$ cat config.mk
export PLATFORM = asap7
export DESIGN_NAME = multiplicador_flat
export DESIGN_NICKNAME = d
export VERILOG_FILES = /design/src/rtl/multiplicador_if.sv /design/src/rtl/multiplicador.sv /design/src/flat_wrapper.sv
export SDC_FILE = /design/constraint.sdc
export NUM_CORES = 1
export LEC_CHECK = 0
export ABC_AREA = 1
export BUFFER_PORTS_ARGS = -buffer_cell BUFx4_ASAP7_75t_R
export CAP_MARGIN = 15
export CORE_MARGIN = 1
export CORE_UTILIZATION = 50
export CORNER = WC
export CTS_CLUSTER_DIAMETER = 5
export CTS_CLUSTER_SIZE = 30
export DETAILED_ROUTE_END_ITERATION = 16
export PLACE_DENSITY = 0.81
export SYNTH_ARGS = -nofsm -noshare
export SYNTH_HDL_FRONTEND = slang
export SYNTH_SLANG_ARGS = --single-unit
$ cat constraint.sdc
# times in ps, capacitances in fF
create_clock -name clk -period 1020 [get_ports clk]
set_input_delay 102 -clock clk [delete_from_list [all_inputs] [get_ports clk]]
set_output_delay 102 -clock clk [all_outputs]
set_load 2 [all_outputs]
$ cat src/rtl/multiplicador_if.sv
// Operand/result handshake between the control unit and the MULT datapath.
// Build option MULT_UNSIGNED_EN adds the multU unsigned-select signal.
interface multiplicador_if #(
   parameter int N_BITS = 32
);
   logic              multOp;
   logic [N_BITS-1:0] multiplicand;
   logic [N_BITS-1:0] multiplier;
   logic [N_BITS-1:0] mult_hi;
   logic [N_BITS-1:0] mult_lo;
   logic              mult_busy;
   logic              mult_done;
`ifdef MULT_UNSIGNED_EN
   logic              multU;
`endif

   modport master (
`ifdef MULT_UNSIGNED_EN
      output multU,
`endif
      output multOp, multiplicand, multiplier,
      input  mult_hi, mult_lo, mult_busy, mult_done
   );

   modport slave (
`ifdef MULT_UNSIGNED_EN
      input  multU,
`endif
      input  multOp, multiplicand, multiplier,
      output mult_hi, mult_lo, mult_busy, mult_done
   );
endinterface

$ cat src/rtl/multiplicador.sv
// Iterative N_BITS x N_BITS -> 2*N_BITS radix-2 Booth multiplier, one step per clock.
// Build option MULT_UNSIGNED_EN adds an unsigned shift-add mode selected by multU.
module multiplicador #(
   parameter int N_BITS = 32
) (
   input  logic           clk,
   input  logic           reset,
   multiplicador_if.slave bus
);
   localparam int CW = $clog2(N_BITS);

   typedef enum logic [1:0] {
      IDLE = 2'd0,
      RUN  = 2'd1,
      DONE = 2'd2
   } state_t;

   state_t            state_q, state_d;
   logic [N_BITS-1:0] m_q, m_d;
   logic [N_BITS-1:0] q_q, q_d;
   logic [N_BITS-1:0] hi_q, hi_d;
   logic [N_BITS-1:0] lo_q, lo_d;
   logic [N_BITS:0]   a_q, a_d;
   logic [N_BITS:0]   m_ext_s;
   logic [N_BITS:0]   sum_s;
   logic              shift_msb_s;
   logic              qm1_q, qm1_d;
   logic              busy_q, busy_d;
   logic              done_q, done_d;
   logic [CW-1:0]     count_q, count_d;
`ifdef MULT_UNSIGNED_EN
   logic              u_q, u_d;
`endif

   // One add/subtract step; A is one bit wider so subtracting the most negative M cannot overflow.
   always_comb begin
      m_ext_s = {m_q[N_BITS-1], m_q};
      case ({q_q[0], qm1_q})
         2'b01:   sum_s = a_q + m_ext_s;
         2'b10:   sum_s = a_q - m_ext_s;
         default: sum_s = a_q;
      endcase
      shift_msb_s = sum_s[N_BITS];
`ifdef MULT_UNSIGNED_EN
      if (u_q) begin
         m_ext_s     = {1'b0, m_q};
         sum_s       = q_q[0] ? (a_q + m_ext_s) : a_q;
         shift_msb_s = 1'b0;
      end else begin
         shift_msb_s = sum_s[N_BITS];
      end
`endif
   end

   // Sequencing and next values of all datapath registers.
   always_comb begin
      state_d = state_q;
      m_d     = m_q;
      q_d     = q_q;
      a_d     = a_q;
      qm1_d   = qm1_q;
      count_d = count_q;
      hi_d    = hi_q;
      lo_d    = lo_q;
      done_d  = 1'b0;
`ifdef MULT_UNSIGNED_EN
      u_d     = u_q;
`endif
      case (state_q)
         IDLE: begin
            if (bus.multOp) begin
               m_d     = bus.multiplicand;
               q_d     = bus.multiplier;
               a_d     = {(N_BITS+1){1'b0}};
               qm1_d   = 1'b0;
               count_d = CW'(N_BITS - 1);
`ifdef MULT_UNSIGNED_EN
               u_d     = bus.multU;
`endif
               state_d = RUN;
            end else begin
               state_d = IDLE;
            end
         end
         RUN: begin
            a_d   = {shift_msb_s, sum_s[N_BITS:1]};
            q_d   = {sum_s[0], q_q[N_BITS-1:1]};
            qm1_d = q_q[0];
            if (count_q == {CW{1'b0}}) begin
               state_d = DONE;
            end else begin
               count_d = count_q - CW'(1);
            end
         end
         DONE: begin
            hi_d    = a_q[N_BITS-1:0];
            lo_d    = q_q;
            done_d  = 1'b1;
            state_d = IDLE;
         end
         default: begin
            state_d = IDLE;
         end
      endcase
      busy_d = (state_d == RUN);
   end

   // State and datapath registers with synchronous active-low reset.
   always_ff @(posedge clk) begin
      if (!reset) begin
         state_q <= IDLE;
         m_q     <= {N_BITS{1'b0}};
         q_q     <= {N_BITS{1'b0}};
         a_q     <= {(N_BITS+1){1'b0}};
         qm1_q   <= 1'b0;
         count_q <= {CW{1'b0}};
         hi_q    <= {N_BITS{1'b0}};
         lo_q    <= {N_BITS{1'b0}};
         busy_q  <= 1'b0;
         done_q  <= 1'b0;
`ifdef MULT_UNSIGNED_EN
         u_q     <= 1'b0;
`endif
      end else begin
         state_q <= state_d;
         m_q     <= m_d;
         q_q     <= q_d;
         a_q     <= a_d;
         qm1_q   <= qm1_d;
         count_q <= count_d;
         hi_q    <= hi_d;
         lo_q    <= lo_d;
         busy_q  <= busy_d;
         done_q  <= done_d;
`ifdef MULT_UNSIGNED_EN
         u_q     <= u_d;
`endif
      end
   end

   assign bus.mult_hi   = hi_q;
   assign bus.mult_lo   = lo_q;
   assign bus.mult_busy = busy_q;
   assign bus.mult_done = done_q;
endmodule
$ cat src/flat_wrapper.sv
// flat-port wrapper written by rule: the top's interface ports become plain ports
module multiplicador_flat 
#(
   parameter int N_BITS = 32
)
  (clk, reset, bus_multOp, bus_multiplicand, bus_multiplier, bus_mult_hi, bus_mult_lo, bus_mult_busy, bus_mult_done);
  multiplicador_if #(.N_BITS(N_BITS)) bus_i ();
  input  logic clk;
  input  logic reset;
  input wire logic [$bits(bus_i.multOp)-1:0] bus_multOp;
  input wire logic [$bits(bus_i.multiplicand)-1:0] bus_multiplicand;
  input wire logic [$bits(bus_i.multiplier)-1:0] bus_multiplier;
  output wire logic [$bits(bus_i.mult_hi)-1:0] bus_mult_hi;
  output wire logic [$bits(bus_i.mult_lo)-1:0] bus_mult_lo;
  output wire logic [$bits(bus_i.mult_busy)-1:0] bus_mult_busy;
  output wire logic [$bits(bus_i.mult_done)-1:0] bus_mult_done;
  assign bus_i.multOp = bus_multOp;
  assign bus_i.multiplicand = bus_multiplicand;
  assign bus_i.multiplier = bus_multiplier;
  assign bus_mult_hi = bus_i.mult_hi;
  assign bus_mult_lo = bus_i.mult_lo;
  assign bus_mult_busy = bus_i.mult_busy;
  assign bus_mult_done = bus_i.mult_done;
  multiplicador #(.N_BITS(N_BITS)) u_core (.clk(clk), .reset(reset), .bus(bus_i));
endmodule
# After elaboration in Yosys (flattened, before gate mapping)
# Index checks and enable logic that the tools add are counted.
[word_totals]
register_bits = 171
in_bits = 67
out_inout_bits = 66
wordCells = 40
[op_classes]
add_sub_neg = 3
eq_ne = 7
muxes = 14
n_reduce_logical = 6
[op_table]
columns = ["op", "n"]
rows = [
  ["33-bit one-hot mux with 2 select lines", 2],
  ["32-bit one-hot mux with 2 select lines", 1],
  ["33-bit adder", 1],
  ["33-bit two-way mux", 1],
  ["33-bit subtractor", 1],
  ["32-bit two-way mux", 1],
  ["5-bit two-way mux", 2],
  ["5-bit one-hot mux with 2 select lines", 1],
  ["2-bit by 1-bit == test with 1-bit output (second input constant)", 3],
  ["5-bit logical NOT", 1],
  ["5-bit by 1-bit subtractor with 5-bit output (second input constant)", 1],
  ["2-bit == test (second input constant)", 2],
  ["2-bit inequality test (second input constant)", 2],
  ["2-bit one-hot mux with 2 select lines", 1],
  ["2-bit AND reduction", 2],
  ["1-bit two-way mux", 3],
  ["3-bit AND reduction", 1],
  ["2-bit logical NOT", 1],
  ["2-bit two-way mux", 1],
  ["1-bit one-hot mux with 2 select lines", 1],
  ["2-bit nonzero test", 1],
]

# Logic depth before layout (Yosys ltp)
# Gate-level depths: netlist (run 1).
[depth]
ltp_word = 4
ltp_mapped = 20
ltp_nobuf = 18

# Worst setup path before layout (run 1)
# Ideal clock, no wire load.
[synth_timing]
path_kind = "register -> register"
startpoint = "register u_core.qm1_q"
endpoint = "register u_core.a_q[17]"
setup_ps = 29.9
t_arrival_ps = 655.7
required_ps = 990.1
slack_ps = 334.4
stages_incl_launch_ff = 20
n_path_buf = 2
synth_period_minus_slack_ps = 685.6
path_cell_list = "DFFHQNx1 INVx2 NOR2x1 BUFx6f BUFx6f NOR2x1 XOR2x2 INVx1 FAx1 INVx1 OAI21x1 AOI21x1 AOI21x1 INVx1 AOI21x1 NOR2x1 AO21x1 XOR2x2 OAI21x1 AOI21x1"
[synth_between]
elab_chain_len = 3
elab_cells_between_ends = 4
cone_classes = "eq/ne (2); mux (2)"
[synth_lines]
columns = ["item", "line", "rtl"]
rows = [
  ["from (decl)", "multiplicador.sv:27", "logic qm1_q, qm1_d;"],
  ["from (signal assigned)", "multiplicador.sv:129", "qm1_q <= qm1_d;"],
  ["2-bit == test or 2-bit by 1-bit == test with 1-bit output (tied branches)", "multiplicador.sv:38", "case ({q_q[0], qm1_q})"],
  ["33-bit one-hot mux with 2 select lines (*)", "multiplicador.sv:38", ""],
  ["33-bit one-hot mux with 2 select lines (*)", "multiplicador.sv:69", "case (state_q)"],
  ["to (signal assigned)", "multiplicador.sv:114", "a_q <= {(N_BITS+1){1'b0}};"],
  ["to (decl)", "multiplicador.sv:23", "logic [N_BITS:0] a_q, a_d;"],
]
# Every way passes the cells marked *; elsewhere a longest branch is shown, timed or not.
# A chain may end at the register's enable or synchronous reset.

# Worst setup path after layout (run 1)
[layout_timing]
startpoint = "register u_core.m_q[0]"
endpoint = "register u_core.a_q[23]"
[layout_between]
elab_chain_len = 3
elab_cells_between_ends = 4
cone_classes = "add/sub (2); mux (2)"
[layout_lines]
columns = ["item", "line", "rtl"]
rows = [
  ["from (decl)", "multiplicador.sv:19", "logic [N_BITS-1:0] m_q, m_d;"],
  ["from (signal assigned)", "multiplicador.sv:112", "m_q <= {N_BITS{1'b0}};"],
  ["from (signal assigned)", "multiplicador.sv:126", "m_q <= m_d;"],
  ["33-bit subtractor or 33-bit adder (tied branches)", "multiplicador.sv:40, multiplicador.sv:39", ""],
  ["33-bit one-hot mux with 2 select lines (*)", "multiplicador.sv:38", ""],
  ["33-bit one-hot mux with 2 select lines (*)", "multiplicador.sv:69", ""],
]
# Marked as above.

==> results of run 1 <==
kinds of logic after synthesis:
logic type,Yosys count
flip-flops,169
AND/OR/NAND/NOR,525
adder cells (fa/ha/maj),6
buffers and inverters,383
AO/OA/AOI/OAI,478
XOR/XNOR,37
state kept, by name, summed over array words and instances, names as in the netlist:
register              flops
u_core.a_q               32
u_core.bus.mult_done      1
u_core.bus.mult_hi       32
u_core.bus.mult_lo       32
u_core.count_q            5
u_core.m_q               32
u_core.q_q               32
u_core.qm1_q              1
u_core.state_q            2
layout by cell type (no fill, tap or decap), types with 30 or more instances in the layout:
| cell | count |
|---|---|
| XOR2x2 | 30 |
| NAND2x1 | 243 |
| AOI21x1 | 117 |
| OA211x2 | 65 |
| OAI21x1 | 110 |
| NOR2x1 | 132 |
| BUFx4 | 133 |
| AND2x2 | 61 |
| DFFHQNx1 | 169 |
| AO21x1 | 53 |
| OA21x2 | 94 |
| INVx1 | 230 |
layer usage:
metal	up-vias	GRT usage, %	wire [µm]
M7	-	0	0
M2	7100	24.9	1440
M1	5152	-	-
M3	748	22.6	1950
M6	0	0	0
M5	2	2.64	118
M4	119	3.12	402
critical path: stages (launching register included):
cell	delay [ps]
DFFHQNx1	112
NAND2x2	56
NOR2x2	36
AOI21x1	126
NOR2x1	84
AND2x2	53
OAI21x1	31
NAND2x1	26
INVx1	26
NAND2x1	27
OAI21x1	32
NOR2x1	27
AOI21x1	29
AO21x1	57
AND2x2	45
OAI21x1	15
AOI21x1	18
power by group:
part | leakage, nW | total (W) | internal, W | switching [W]
Combinational | 1990 | 0.000167 | 0.0000671 | 0.0000980
Clock | 112 | 0.000144 | 0.0000750 | 0.0000692
Sequential | 445 | 0.000181 | 0.000170 | 0.0000104
Total | 2550 | 0.000492 | 0.000312 | 0.000178
metrics by stage:
| step | total power, W | hold WS (ps) | util, % | instance area, µm² | cells |
|---|---|---|---|---|---|
| 6_report | 0.000492 | 17.3 | 54.6 | 196 | 1775 |
| 5_1_grt | 0.000507 | 6.04 | 54.6 | 196 | 1775 |
| 3_5_place_dp | 0.000351 | 92.2 | 52.6 | 188 | 1741 |
| 3_3_place_gp | 0.000349 | 90.7 | 52.6 | 188 | 1741 |
| 2_1_floorplan | 0.000330 | 87.5 | - | 181 | 1598 |
| 4_1_cts | 0.000493 | 12.0 | 54.5 | 195 | 1773 |
how the worst min path moves through the flow:
stage	end	slack [ps]	cells past startpoint
3_3_place_gp	u_core.state_q[1]	91	1
5_1_grt	u_core.m_q[4]	6	2
2_1_floorplan	u_core.state_q[1]	88	1
4_1_cts	u_core.m_q[4]	12	2
3_5_place_dp	u_core.state_q[1]	92	1
6_report	u_core.m_q[17]	17	2
synth_stat cells (all sizes together):
cell / n / area share [%]
AND2: 63 / 3.1
AND3: 26 / 1.3
AND4: 1 / 0.057
AO21: 53 / 2.6
AO22: 5 / 0.36
AO221: 14 / 1.1
AO32: 20 / 1.3
AOI21: 117 / 7.6
BUF: 143 / 6.1
DFFHQN: 169 / 27
FA: 1 / 0.11
INV: 240 / 5.9
MAJ: 5 / 0.36
NAND2: 254 / 13
NAND3: 23 / 2.0
NOR2: 140 / 7.0
NOR3: 8 / 0.78
OA21: 94 / 5.3
OA211: 65 / 4.2
OAI21: 110 / 7.1
OR2: 3 / 0.15
OR3: 7 / 0.34
XNOR2: 5 / 0.45
XOR2: 32 / 2.9
area by class of cell:
type,instances,area (µm²)
fillers,1807,163
flip-flops and latches,169,49.3
clock inverters,11,2.71
repair buffers,148,14.9
multi-input cells,1046,110
well taps,140,4.08
clock buffers,21,4.24
inverters,240,10.7
==> out/metrics.yaml, run 1 <==
synthCells: 1598
end_kind: "flop"
cts_resized: 0
worstSetupPathType: "flop to flop"
achievable-frequency_mhz: 1190
max_cap_viol_count: 0
grt_max_degree: 102
start_kind: "flop"
cts.clk_slew.worst_paths_ps: 28
crit_path_end: "u_core.a_q[23]"
die_w_um: 21.0
clk_latency_ps: 131
holdCritPathClass: "input port to flop"
die_h_um: 21.0
via_count: 13100
finalHoldViolCount: 0
cts_sinks: 169
ys_seq_elements: 169
vias_per_cell: 7.39
ctsHoldBuffers: 0
grt_usage_pct: 11.0
synth_fa_ha_area_share_pct: 0.476
vdd_drop_max_mv: 1.08
cts_tree: "done"
grt_pass1_wl_um: 6140
postRouteAntennaNets: 0
layout-drive-gt1-share_pct: 29.0
r2r-start: "u_core.m_q[0]"
synth_seq_area_share_pct: 27.3
fin_nets: 1690
yosysWarnings: 1
post_cts.repair.setup_buffers: 0
syn_avg_cell_area_um2: 0.113
cp_max_fo: 13
worstMarginPinSlew_ps: 278
fin_ws_ps: 183
cp-startpoint: "u_core.m_q[0]"
io-pin-count: 133
numCtsBuffers: 17
syn_area_um2: 181
gp_congestion: 0.600
slew_headroom_pct: 13.0
synth_xor_area_share_pct: 3.31
setup_viol: 0
grt_overflow: 0
drt-initial-drc-count: 316
initial_utilization_pct: 50.4
coreArea_um2: 358
arrival_ps: 938
fin_crit_sh_pct: 82.1
min_period_ps: 837
power_leakage_nw: 2550
h-tree-depth: 4
r2r_slack_ps: 183
drc: 0
rsz0062_at_grt: "no"
io_buffers: 132
worstHoldStart: "bus_multiplicand[17]"
clk_path_buf_depth: 2
synth_fp_nets: 1666
tns_ps: 0
final_max_slew_viol_count: 0
cts_root_buf: "BUFx4"
die_area_um2: 441
synth_comb_area_leader: "compound AO/OA/AOI/OAI gates"
r2r-end: "u_core.a_q[23]"
dp_hpwl_um: 2970
syn2layout_area_growth_pct: 8.36
p_per_area_nw_per_um2: 2510
first_pass_iters: 5
wl_per_cell_um: 2.21
synth_compound_area_share_pct: 29.5
wl_um: 3910
crit_required_ps: 1121
yosysUniqueCellTypes: 35
rows: 70
insertedDiodeCount: 0
r2r.worst_path.cells: 16
clock_skew_ps: 9.16
dp_slack_ps: 186
synthSimpleGateAreaFrac_pct: 27.4
status: "finished clean"
grt_pass1_vias: 12300
No activity file was read; power rests on OpenSTA's default activity.
==> run 2, diff against run 1 <==
--- a/config.mk
+++ b/config.mk
@@ -14,7 +14,7 @@
 export CTS_CLUSTER_DIAMETER = 5
 export CTS_CLUSTER_SIZE = 30
 export DETAILED_ROUTE_END_ITERATION = 16
-export PLACE_DENSITY = 0.81
+export PLACE_DENSITY = 0.84
 export SYNTH_ARGS = -nofsm -noshare
 export SYNTH_HDL_FRONTEND = slang
 export SYNTH_SLANG_ARGS = --single-unit
==> constraint.sdc (replaced) <==
# times in ps, capacitances in fF
create_clock -name clk -period 720 [get_ports clk]
set_input_delay 72 -clock clk [delete_from_list [all_inputs] [get_ports clk]]
set_output_delay 72 -clock clk [all_outputs]
set_load 2 [all_outputs]
==> out/metrics.yaml, run 2 (synthesis results as in run 1) <==
status: "finished clean"
grt_max_degree: 70
insertedDiodeCount: 0
rsz0062_at_grt: "yes"
slew_headroom_pct: 15.1
placed_area_um2: 192
grt_pass1_wl_um: 6240
p_per_area_nw_per_um2: 3450
clk_path_buf_depth: 2
die_h_um: 21.0
numCtsBuffers: 17
drc: 0
first_pass_iters: 4
grt_pass1_vias: 12800
h-tree-depth: 4
worstMarginPinSlew_ps: 272
vdd_drop_max_mv: 1.60
end_kind: "flop"
start_kind: "flop"
hold-worst-slack_ps: 12.7
clock_skew_ps: 10.1
cts.clk_slew.worst_paths_ps: 30
die_area_um2: 441
io_buffers: 132
fin_nets: 1796
final_common_cell: "NAND2x1"
cts_root_buf: "BUFx4"
placed_cells: 1789
gp_congestion: 0.615
grt_overflow: 0
via_count: 13600
syn2layout_area_growth_pct: 13.3
io-pin-count: 133
r2r_slack_ps: 12
min_period_ps: 708
arrival_ps: 806
finalHoldViolCount: 0
coreArea_um2: 358
fin_area_um2: 205
die_w_um: 21.0
setup_viol: 0
rows: 70
wl_per_cell_um: 2.10
power_w: 0.000705
layout-drive-gt1-share_pct: 34.6
dp_hpwl_um: 3000
fin_crit_sh_pct: 98.4
power_leakage_nw: 2710
mostFrequentLayoutCells: "NAND2x1, INVx1, DFFHQNx1"
cts_tree: "done"
grt_usage_pct: 11.0
dr_wl_m4_um: 384
holdCritPathClass: "input port to flop"
postRouteAntennaNets: 0
cp_max_fo: 4
wl_m3_um: 2040
clk_latency_ps: 131
wl_um: 3950
max_cap_viol_count: 0
drt-initial-drc-count: 354
cts_sinks: 169
initial_utilization_pct: 50.4
fin_util_pct: 57.1
wl_m2_um: 1400
crit_required_ps: 818
final_max_slew_viol_count: 0
fin_cells: 1881
worstSetupPathType: "flop to flop"
achievable-frequency_mhz: 1410
vias_per_cell: 7.23
run 2: cell types whose count changed in the layout (fill, tap and decap cells not counted), moves of 6 or more:
cell	change
BUFx2	+91
BUFx3	+11
BUFx6f	+6
NAND2x1	-8
NAND2x2	+8
NOR2x1	-12
NOR2x2	+12
run 2: final cells by class:
cell class	count	area, µm²
inverters	240	10.7
repair buffers	254	23.3
well taps	140	4.08
multi-input cells	1046	111
flip-flops and latches	169	49.3
clock buffers	21	4.07
clock inverters	11	2.17
fillers	1820	154
run 2: where the power goes:
part	internal, W	switching (W)	leakage [nW]	total [W]
clock	0.000100	0.0000938	104	0.000194
sequential	0.000241	0.0000125	445	0.000253
combinational	0.000108	0.000148	2160	0.000258
total	0.000449	0.000254	2710	0.000705
run 2: final timing paths:
path / start / end / cells past startpoint
max: u_core.m_q[3] / u_core.a_q[27] / 18
min: bus_multiplicand[4] / u_core.m_q[4] / 3
max reg2reg: u_core.m_q[3] / u_core.a_q[27] / 18
min reg2reg: u_core.count_q[4] / u_core.state_q[1] / 1
run 2: metrics by stage:
stage / setup TNS, ps / setup slack, ps
2_1_floorplan: 0 / 34.4
6_report: 0 / 11.8
3_5_place_dp: -27.3 / -8.88
5_1_grt: -25.6 / -8.07
3_3_place_gp: 0 / 6.64
4_1_cts: -0.279 / -0.279
run 2: timing repair:
action,4_1_cts,5_1_grt
setup endpoints to repair,7,17
hold buffers,32,0
setup buffers,3,25
resized for setup,0,27
hold endpoints to repair,32,0
pin swaps,0,24
run 2: worst max-delay path: stages, from the launching register on:
cell,delay [ps]
DFFHQNx1,109
NAND2x2,41
NOR2x2,28
BUFx3,34
NAND2x2,33
INVx1,24
AOI21x1,44
OAI21x1,27
AOI21x1,37
NOR2x2,37
NAND2x1,44
NOR2x1,40
NAND3x1,38
NOR2x1,33
NOR2x1,21
NAND2x1,20
OAI21x1,21
OAI21x1,18
AOI21x1,19
run 2: metal layers:
metal / share of wire (%) / global-route usage (%) / vias up
M7: 0 / 0 / -
M5: 3.0 / 2.57 / 0
M4: 9.7 / 2.83 / 121
M6: 0 / 0 / 0
M3: 52 / 23.3 / 783
M1: - / - / 5361
M2: 36 / 24.5 / 7326
==> run 3, diff against run 2 <==
--- a/config.mk
+++ b/config.mk
@@ -14,7 +14,7 @@
 export CTS_CLUSTER_DIAMETER = 5
 export CTS_CLUSTER_SIZE = 30
 export DETAILED_ROUTE_END_ITERATION = 16
-export PLACE_DENSITY = 0.84
+export PLACE_DENSITY = 0.81
 export SYNTH_ARGS = -nofsm -noshare
 export SYNTH_HDL_FRONTEND = slang
 export SYNTH_SLANG_ARGS = --single-unit
==> constraint.sdc (replaced) <==
# times in ps, capacitances in fF
create_clock -name clk -period 795 [get_ports clk]
set_input_delay 79.5 -clock clk [delete_from_list [all_inputs] [get_ports clk]]
set_output_delay 79.5 -clock clk [all_outputs]
set_load 2 [all_outputs]
==> out/metrics.yaml, run 3 (synthesis results as in run 1) <==
fin_nets: 1728
grt_max_degree: 93
power_leakage_nw: 2580
gp_congestion: 0.623
h-tree-depth: 4
crit_path_end: "u_core.a_q[30]"
mostFrequentLayoutCells: "NAND2x1, INVx1, DFFHQNx1"
p_sw_share_pct: 36.2
insertedDiodeCount: 0
pwr-share-clk_pct: 28.8
grt_usage_pct: 10.8
min_period_ps: 767
setup_viol: 0
cts_sinks: 169
first_pass_iters: 4
post_cts.repair.setup_buffers: 0
clock_skew_ps: 9.81
postRouteAntennaNets: 0
wl_m3_um: 1980
wl_um: 3890
die_w_um: 21.0
start_kind: "flop"
p_per_area_nw_per_um2: 3160
grt_pass1_wl_um: 6130
numCtsBuffers: 17
end_kind: "flop"
final_max_slew_viol_count: 0
rows: 70
tns_ps: 0
clk_latency_ps: 132
arrival_ps: 869
dp_hpwl_um: 2950
p_seq_share_pct: 36.9
clk_path_buf_depth: 2
rsz0062_at_grt: "no"
r2r_slack_ps: 28
layout-drive-gt1-share_pct: 30.6
final_common_cell: "NAND2x1"
die_area_um2: 441
fin_crit_sh_pct: 96.4
cts_tree: "done"
die_h_um: 21.0
grt_pass1_vias: 12400
achievable-frequency_mhz: 1300
syn2layout_area_growth_pct: 9.87
holdCritPathClass: "input port to flop"
cts_root_buf: "BUFx4"
power_w: 0.000628
cp_max_fo: 11
drt-initial-drc-count: 251
drc: 0
status: "finished clean"
r2r-start: "u_core.m_q[10]"
p_sw_w: 0.000227
power_frac_comb_pct: 34.4
io-pin-count: 133
vias_per_cell: 7.36
grt_overflow: 0
wl_m2_um: 1420
max_cap_viol_count: 0
slew_headroom_pct: 18.8
cp-startpoint: "u_core.m_q[10]"
vdd_drop_max_mv: 1.54
coreArea_um2: 358
io_buffers: 132
initial_utilization_pct: 50.4
worstMarginPinSlew_ps: 260
worstSetupPathType: "flop to flop"
dr_wl_m4_um: 387
finalHoldViolCount: 0
r2r-end: "u_core.a_q[30]"
via_count: 13300
cts.clk_slew.worst_paths_ps: 31
crit_required_ps: 897
p_int_w: 0.000398
r2r.worst_path.cells: 18
wl_per_cell_um: 2.15
## run 3: cell count changes in the layout (fill, tap and decap cells not counted), moves of 6 or more
cell	previous run	this run
NOR2x2	20	8
NOR2x1	120	132
BUFx3	13	2
NAND2x1	235	243
BUFx2	100	47
NAND2x2	19	11
BUFx6f	8	2
## run 3: worst min path at each step
stage / slack (ps) / to / cells after the start / from
2_1_floorplan: 88 / u_core.state_q[1] / 1 / u_core.count_q[4]
3_3_place_gp: 89 / u_core.state_q[1] / 1 / u_core.count_q[4]
3_5_place_dp: 94 / u_core.state_q[1] / 1 / u_core.count_q[4]
4_1_cts: 15 / u_core.m_q[4] / 3 / bus_multiplicand[4]
5_1_grt: 9 / u_core.m_q[4] / 3 / bus_multiplicand[4]
6_report: 18 / u_core.m_q[4] / 3 / bus_multiplicand[4]
## run 3: layout make-up
type	instances	area, µm²
Sequential cell	169	49.3
Inverter	240	10.7
Clock inverter	12	2.87
Fill cell	1839	160
Clock buffer	20	3.99
Tap cell	140	4.08
Timing Repair Buffer	186	17.8
Multi-Input combinational cell	1046	110
## run 3: per-layer routing
layer,vias up,share of wire [%],track usage [%]
M3,772,51,22.8
M2,7225,37,24.5
M7,-,0,0
M6,0,0,0
M1,5228,-,-
M5,0,2.6,2.43
M4,112,10,2.61
## run 3: through the flow
stage	util [%]	hold slack, ps	setup slack (ps)	instance area [µm²]	cells
after floorplan	-	87.5	109	181	1598
after global placement	52.8	89.3	53.3	189	1749
after detailed placement	52.8	94.1	39.9	189	1749
after CTS	55.4	15.1	30.2	198	1813
after global routing	55.4	9.00	0.688	198	1813
final	55.4	18.4	28.5	198	1813
## run 3: repair_timing
action	4_1_cts	5_1_grt
hold endpoints to repair	32	0
hold buffers	32	0
gates resized for setup	0	1
setup endpoints to repair	0	4
## run 3: power by group through the flow
stage	Sequential [W]	Clock [W]	Combinational [W]
2_1_floorplan	0.000235	0	0.000188
3_3_place_gp	0.000238	0	0.000210
3_5_place_dp	0.000238	0	0.000212
4_1_cts	0.000231	0.000182	0.000215
5_1_grt	0.000232	0.000189	0.000226
6_report	0.000231	0.000181	0.000216
## run 3: critical path, cell delays in order, from the launching register on
cell	delay (ps)
DFFHQNx1	114
NAND2x1	50
NOR2x1	47
NAND2x1	33
OAI21x1	18
BUFx5	59
INVx5	25
OAI21x1	20
AOI21x1	38
NOR2x1	50
NAND2x1	51
NOR3x1	48
NAND2x1	40
NOR2x1	28
NOR2x1	22
NAND2x1	19
OAI21x1	22
OAI21x1	22
AOI21x1	19
